## src/rtl/bep_pkg.sv

```systemverilog
// Shared definitions for the BEP thermostat frame path: frame geometry, field
// offsets and the controller state encoding.
package bep_pkg;

    localparam int unsigned BEP_FRAME_BITS = 192;
    localparam logic [31:0] BEP_PREAMBLE   = 32'hAAAAAAAA;

    // Frame is shifted in MSB first, so the first bit received lands at bit 191.
    localparam int unsigned BEP_PREAMBLE_LSB = 160;
    localparam int unsigned BEP_TYPE_LSB     = 144;

    typedef enum logic [2:0] {
        GAP     = 3'd0,
        IDLE    = 3'd1,
        RECEIVE = 3'd2,
        SETTLE  = 3'd3,
        CHECK   = 3'd4,
        VALID   = 3'd5,
        ERROR   = 3'd6
    } bep_state_t;

endpackage

```

## src/rtl/serial_sync_edge.sv

```systemverilog
// Two-flop synchronisers for the raw serial pins plus rising-edge detect on the
// synchronised serial clock. Data is tapped at the same depth as the clock.
module serial_sync_edge (
    input  logic clock,
    input  logic reset,
    input  logic i_serial_clock,
    input  logic i_serial_data,
    output logic o_edge,
    output logic o_bit
);

    logic r_clk_meta;
    logic r_clk_sync;
    logic r_clk_prev;
    logic r_dat_meta;
    logic r_dat_sync;

    always_ff @(posedge clock) begin
        if (reset) begin
            r_clk_meta <= 1'b0;
            r_clk_sync <= 1'b0;
            r_clk_prev <= 1'b0;
            r_dat_meta <= 1'b0;
            r_dat_sync <= 1'b0;
        end else begin
            r_clk_meta <= i_serial_clock;
            r_clk_sync <= r_clk_meta;
            r_clk_prev <= r_clk_sync;
            r_dat_meta <= i_serial_data;
            r_dat_sync <= r_dat_meta;
        end
    end

    assign o_edge = r_clk_sync & ~r_clk_prev;
    assign o_bit  = r_dat_sync;

endmodule

```

## src/rtl/bep_frame_controller.sv

```systemverilog
// Sequences the BEP frame shift-register decoder: turns serial clock edges into
// shift strobes, frames transmissions, checks the preamble and hands frames off.
module bep_frame_controller
    import bep_pkg::*;
#(
    parameter int unsigned FRAME_BITS     = BEP_FRAME_BITS,
    parameter logic [31:0] PREAMBLE       = BEP_PREAMBLE,
    parameter int unsigned TIMEOUT_CYCLES = 1024
) (
    input  logic        clock,
    input  logic        reset,
    input  logic        serial_clock_in,
    input  logic        serial_data_in,
    output logic        dec_reset,
    output logic        dec_serial_clock,
    output logic        dec_serial_data,
    input  logic [31:0] dec_preamble,
    output logic        frame_valid,
    input  logic        frame_ready,
    output logic        busy,
    output logic [7:0]  frame_count,
    output logic [7:0]  error_count
);

    localparam int unsigned TW = $clog2(TIMEOUT_CYCLES);
    localparam int unsigned BW = $clog2(FRAME_BITS + 1);
    localparam logic [TW-1:0] TIMEOUT_MAX = TW'(TIMEOUT_CYCLES - 1);
    localparam logic [BW-1:0] LAST_BIT    = BW'(FRAME_BITS - 1);

    logic w_edge;
    logic w_bit;
    logic w_timed_out;

    bep_state_t    r_state;
    logic          r_dec_reset;
    logic          r_dec_sclk;
    logic          r_dec_sdata;
    logic          r_frame_valid;
    logic [7:0]    r_frame_count;
    logic [7:0]    r_error_count;
    logic [BW-1:0] r_bit_count;
    logic [TW-1:0] r_timeout;

    serial_sync_edge u_sync (
        .clock          (clock),
        .reset          (reset),
        .i_serial_clock (serial_clock_in),
        .i_serial_data  (serial_data_in),
        .o_edge         (w_edge),
        .o_bit          (w_bit)
    );

    // Line-idle timer: counts clocks since the last serial edge, saturating.
    always_ff @(posedge clock) begin
        if (reset || w_edge) begin
            r_timeout <= '0;
        end else if (r_timeout != TIMEOUT_MAX) begin
            r_timeout <= r_timeout + TW'(1);
        end
    end

    assign w_timed_out = (r_timeout == TIMEOUT_MAX);

    always_ff @(posedge clock) begin
        if (reset) begin
            r_state       <= GAP;
            r_dec_reset   <= 1'b1;
            r_dec_sclk    <= 1'b0;
            r_dec_sdata   <= 1'b0;
            r_frame_valid <= 1'b0;
            r_frame_count <= 8'd0;
            r_error_count <= 8'd0;
            r_bit_count   <= '0;
        end else begin
            r_dec_sclk <= 1'b0;
            unique case (r_state)
                GAP: begin
                    r_dec_reset <= 1'b1;
                    if (w_timed_out && !w_edge) begin
                        r_state <= IDLE;
                    end
                end
                IDLE: begin
                    // Release the decoder on the same edge as the first strobe.
                    if (w_edge) begin
                        r_state     <= RECEIVE;
                        r_dec_reset <= 1'b0;
                        r_dec_sclk  <= 1'b1;
                        r_dec_sdata <= w_bit;
                        r_bit_count <= BW'(1);
                    end
                end
                RECEIVE: begin
                    if (w_edge) begin
                        r_dec_sclk  <= 1'b1;
                        r_dec_sdata <= w_bit;
                        r_bit_count <= r_bit_count + BW'(1);
                        if (r_bit_count == LAST_BIT) begin
                            r_state <= SETTLE;
                        end
                    end else if (w_timed_out) begin
                        r_state     <= ERROR;
                        r_dec_reset <= 1'b1;
                    end
                end
                SETTLE: begin
                    r_state <= CHECK;
                end
                CHECK: begin
                    if (dec_preamble == PREAMBLE) begin
                        r_state       <= VALID;
                        r_frame_valid <= 1'b1;
                        r_frame_count <= r_frame_count + 8'd1;
                    end else begin
                        r_state     <= ERROR;
                        r_dec_reset <= 1'b1;
                    end
                end
                VALID: begin
                    if (frame_ready) begin
                        r_state       <= GAP;
                        r_frame_valid <= 1'b0;
                        r_dec_reset   <= 1'b1;
                    end
                end
                ERROR: begin
                    r_state     <= GAP;
                    r_dec_reset <= 1'b1;
                    if (r_error_count != 8'hFF) begin
                        r_error_count <= r_error_count + 8'd1;
                    end
                end
                default: begin
                    r_state       <= GAP;
                    r_dec_reset   <= 1'b1;
                    r_frame_valid <= 1'b0;
                end
            endcase
        end
    end

    assign dec_reset        = r_dec_reset;
    assign dec_serial_clock = r_dec_sclk;
    assign dec_serial_data  = r_dec_sdata;
    assign frame_valid      = r_frame_valid;
    assign frame_count      = r_frame_count;
    assign error_count      = r_error_count;
    assign busy             = (r_state != IDLE);

endmodule

```

## config.mk

```make
export PLATFORM = asap7
export DESIGN_NAME = bep_frame_controller
export DESIGN_NICKNAME = d
export VERILOG_FILES = /design/src/rtl/bep_pkg.sv /design/src/rtl/serial_sync_edge.sv /design/src/rtl/bep_frame_controller.sv
export SDC_FILE = /design/constraint.sdc
export NUM_CORES = 1
export LEC_CHECK = 0
export CORE_ASPECT_RATIO = 1.25
export CORE_UTILIZATION = 45
export CORNER = BC
export DETAILED_ROUTE_END_ITERATION = 10
export DONT_BUFFER_PORTS = 1
export SYNTH_ARGS = -nofsm -noshare
export SYNTH_HDL_FRONTEND = slang
export SYNTH_HIERARCHICAL = 1
export SYNTH_MINIMUM_KEEP_SIZE = 0
export SYNTH_SLANG_ARGS = --single-unit
```

## constraint.sdc

```tcl
# times in ps, capacitances in fF
create_clock -name clock -period 250 [get_ports clock]
set_input_delay 12.5 -clock clock [delete_from_list [all_inputs] [get_ports clock]]
set_output_delay 12.5 -clock clock [all_outputs]
set_load 1 [all_outputs]
```

==> flow_summary.ini, run 1 <==
[final_layout]
final_cells = 359
final_area_um2 = 38.1
final_cell_mix = DFFHQNx1, INVx1, OR4x1
syn2layout_area_growth_pct = 7.98
drive_above_1_share_pct = 25.8
final_common_cell = DFFHQNx1
num-fill-cells = 415
diodes = 0
final_util_pct = 49.7
nets = 323
regArea_um2 = 13.4
multi_input_area_um2 = 19.4

[synth]
syn-cell-area_um2 = 35.3
netlist_instances = 278
yosysTopAreaCell = DFFHQNx1
seq_area_frac_synth_pct = 38.0
syn_nets = 315
synth.top_cell.area_share_pct = 38.0
synth_top_flop_cell = DFFHQNx1
ys_warn_count = 33
ys_ff_latch = 46
syn_area_per_cell_um2 = 0.127
synthTopCellsByArea = DFFHQNx1, OR4x1, AND3x1
async_reset_ff_share_pct = 0
synthDistinctLibCells = 31

[cts]
clk_latency_ps = 41
cts_made_buffers = 5
clockBufferDepth = 2
cts_max_level = 2
cts.root.buffer_cell = BUFx2
postCtsSetupRepairBufs = 0
clock_sinks = 46
clkTransAtPathRegs_ps = 31
cts_tree = built
hold_buffers = 10
cts_resized = 0

[global_route]
track_usage_pct = 6.75
grt_first_pass_wirelength_mm = 1.04
grt_max_degree = 19
grt_overflow_total = 0
grt_pass1_vias = 2384

[timing]
rsz0062_at_grt = no
fin_crit_sh_pct = 83.7
hold_viol_final = 0
max_slew_margin_pct = 69.7
tightest_slew_ps = 96.9
fin_crit_ps = 209
slew_viol_final = 0
setup_viol = 0
clock_skew_ps = 3.52
tns_ps = 0
fmax_ghz = 4.78

[route]
ant_nets = 0
wire_per_inst_um = 1.75
drc = 0
viasPerCell = 6.79
drt_pass1_iterations = 4
routed-via-count = 2437
wirelength_um = 627
drt-initial-drc-count = 70

[hold_path]
holdCritPathClass = primary input to register

[floorplan]
io_pins = 58
core_area_um2 = 76.6
die_h_um = 11.9
die_w_um = 9.92
rows = 36
die_area_um2 = 118
initial_core_util_pct = 46.0

[placed_design]
placed_cell_area_um2 = 36.6
dp_cells = 341
gp_congestion = 0.520
dpl.hpwl_um = 456
portBuffers = 0

[power_and_ir_drop]
power_uw = 597
p_leak_nw = 22.2
ir_drop_mv = 3.28
power.density_cell_area_nw_per_um2 = 15700

[worst_setup_path]
critPathMaxFanout = 10
cp_num_cells = 5
reg2reg_slack_ps = 41
arrival_ps = 243
endpoint_kind = register
startpoint = r_state[1]
crit_family = compound AO/OA/AOI/OAI gates
crit_path_cell_trace = INVx2, AND4x1, AO32x2, AO211x2, OA211x2
reg2reg_to = r_state[0]
reg2reg_from = r_state[1]
required_ps = 283
path_buf_inv = 1
critPathSlowestCell = DFFHQNx1
cp-endpoint = r_state[0]
path_class = register to register
cp_slowest_stage_delay_ps = 64
crit_path_start_kind = register
r2r_cells = 5

[job]
cap_violations = 0

[run_status]
outcome = completed
registers in the layout, indices dropped and copies added (netlist names), 3 cells and up:
signal / count
r_timeout: 10
error_count: 8
frame_count: 8
r_bit_count: 8
r_state: 3
worst reg2reg max path, stage by stage, from the launching register on:
cell and delay (ps):
DFFHQNx1 64, INVx2 26, AND4x1 40, AO32x2 32, AO211x2 21, OA211x2 18
where the power goes:
part	internal, mW	switching (mW)	leakage [nW]
Sequential	0.295	0.0197	7.52
Clock	0.0560	0.0901	0.478
Combinational	0.0627	0.0729	14.2
through the flow:
step           setup WS, ps  hold WS (ps)
3_3_place_gp           45.4          9.14
4_1_cts                43.1          1.36
6_report               40.7          2.82
2_1_floorplan          51.1          7.71
5_1_grt                36.6          1.31
3_5_place_dp           43.6          9.53
synthesized netlist by cell type (9+ instances only):
cell,instances
AND2x2,13
AND3x1,18
AND4x1,9
DFFHQNx1,46
INVx1,33
NAND2x1,14
NOR2x1,14
OA211x2,11
OAI21x1,11
OR2x2,9
OR3x1,17
OR4x1,21
area by class of cell:
type / instances / share of cell area, %
Timing Repair Buffer: 12 / 2.37
Multi-Input combinational cell: 186 / 50.9
Sequential cell: 46 / 35.2
Tap cell: 72 / 5.52
Inverter: 35 / 4.10
Clock buffer: 8 / 1.88
how the worst min path moves through the flow:
stage,from,to,slack (ps),cells after the start
floorplan,reset,u_sync/o_bit,8,1
global placement,reset,u_sync/o_bit,9,1
detailed placement,reset,r_bit_count[2],10,1
CTS,frame_ready,r_state[2],1,4
global route,frame_ready,r_state[2],1,4
finish,frame_ready,r_state[2],3,4
cell families (layout without fill, tap and decap cells):
family,after synthesis,count (layout),share of synthesized area (%)
and+or+nand+nor,130,130,35.2
buffers and inverters,46,55,6.99
AOI/OAI and AO/OA,50,50,17.0
DFF,46,46,38.0
xor gates and xnor gates,6,6,2.73
routing by layer:
metal  vias to the layer above  part of all wire, %  track usage, %  routed length (um)
M1                         999                    -               -                   -
M2                        1280                   39            13.6                 243
M3                         137                   47            13.3                 295
M4                          21                   11            4.06                  68
M5                           0                  3.0            2.22                  19
M6                           0                    0               0                   0
M7                           -                    0               0                   0
Power figures use the tool's default switching activity.
==> run 2, diff against run 1 <==
Clock period 250 ps to 180 ps, I/O delays scaled along.
==> flow_summary.ini, run 2 (synthesis gave the netlist of run 1 again) <==
[worst_setup_path]
reg2reg_from = r_bit_count[3]
arrival_ps = 221
crit_path_start_kind = register
crit_family = simple AND/OR/NAND/NOR gates
cpMostUsedCell = OR4x1
reg2reg_to = r_state[1]
reg2reg_slack_ps = 0.1
path_class = register to register
r2r_cells = 5
cp_slowest_stage_delay_ps = 47
critPathMaxFanout = 4
critPathSlowestCell = DFFHQNx2
required_ps = 221
endpoint_kind = register
crit_path_cell_trace = OR3x1, OR4x1, AO32x2, OA211x2, OR4x1
path_buf_inv = 0

[final_layout]
final_common_cell = BUFx3
final_cells = 426
final_area_um2 = 44.2
diodes = 0
largest_reg_flops = 10
final_util_pct = 57.6
top_register = r_timeout
drive_above_1_share_pct = 42.7
nets = 390
syn2layout_area_growth_pct = 25.3
final_cell_mix = BUFx3, DFFHQNx1, INVx1

[timing]
fin_crit_sh_pct = 99.9
fin_crit_ps = 180
setup_viol = 0
tns_ps = 0
rsz0062_at_grt = yes
hold_viol_final = 0
max_slew_margin_pct = 80.7
fmax_ghz = 5.56
timing.hold.ws_ps = 2.61
tightest_slew_ps = 61.8
slew_viol_final = 0
fin_ws_ps = 0.129
clock_skew_ps = 3.47

[route]
ant_nets = 0
wire_per_inst_um = 1.65
drt-initial-drc-count = 50
drc = 0
wirelength_um = 705
maxUsedRoutingLayer = M5
viasPerCell = 6.47
route.m4.wl_um = 77
wl_m3_um = 349
routed-via-count = 2758
wl_m2_um = 256
drt_pass1_iterations = 3

[floorplan]
die_area_um2 = 118
die_w_um = 9.92
rows = 36
core_area_um2 = 76.6
initial_core_util_pct = 46.0
die_h_um = 11.9
io_pins = 58

[hold_path]
holdPathEnd = r_bit_count[1]
min_path_cells = 3
worstHoldStart = reset
holdCritPathClass = primary input to register

[placed_design]
gp_congestion = 0.560
dpl.hpwl_um = 506
dp_cells = 383
dp_slack_ps = -15.2
placed_cell_area_um2 = 40.6
portBuffers = 0

[cts]
clk_latency_ps = 41
cts_made_buffers = 5
cts_tree = built
cts.root.buffer_cell = BUFx2
clockBufferDepth = 2
cts_max_level = 2
clock_sinks = 46
clkTransAtPathRegs_ps = 30

[power_and_ir_drop]
power_uw = 927
ir_drop_mv = 5.31
p_leak_nw = 31.0
power.density_cell_area_nw_per_um2 = 21000

[global_route]
grt_pass1_vias = 2685
grt_first_pass_wirelength_mm = 1.17
grt_max_degree = 14
track_usage_pct = 7.59
grt_overflow_total = 0

[job]
cap_violations = 0

[run_status]
outcome = completed
run 2: layer usage:
layer / up-vias / global-route usage [%]
M1: 1133 / -
M2: 1450 / 14.7
M3: 150 / 15.9
M4: 25 / 4.20
M5: 0 / 2.25
M6: 0 / 0
M7: - / 0
run 2: worst reg2reg max path, stage by stage, from the launching register on:
cell,delay (ps)
DFFHQNx2,47
OR3x1,26
OR4x1,27
AO32x2,32
OA211x2,24
OR4x1,24
run 2: repair_timing:
item                       CTS  global route
setup buffers                5             5
hold endpoints to repair    26             0
hold buffers                25             0
setup endpoints to repair    6            10
pin swaps                    1            11
resized for setup            3             5
run 2: cell type report:
class / instances / area [um2]
Multi-Input combinational cell: 186 / 19.6
Timing Repair Buffer: 79 / 6.75
Fill cell: 420 / 32.5
Inverter: 35 / 1.56
Tap cell: 72 / 2.10
Clock buffer: 8 / 0.714
Sequential cell: 46 / 13.5
run 2: worst max path at each step:
stage,from,to,slack (ps),depth (start not counted)
after detailed placement,r_bit_count[3],r_state[1],-15,5
after global routing,r_timeout[0],r_timeout[4],-3,6
final,r_bit_count[3],r_state[1],0.1,5
after floorplan,r_bit_count[0],r_state[1],-12,5
after CTS,r_bit_count[3],r_state[1],0.01,5
after global placement,r_bit_count[3],r_state[1],-13,5
run 2: report_power, final:
part	internal [mW]	total [mW]	switching, mW
Clock	0.0777	0.203	0.125
Sequential	0.411	0.426	0.0154
Combinational	0.163	0.297	0.134
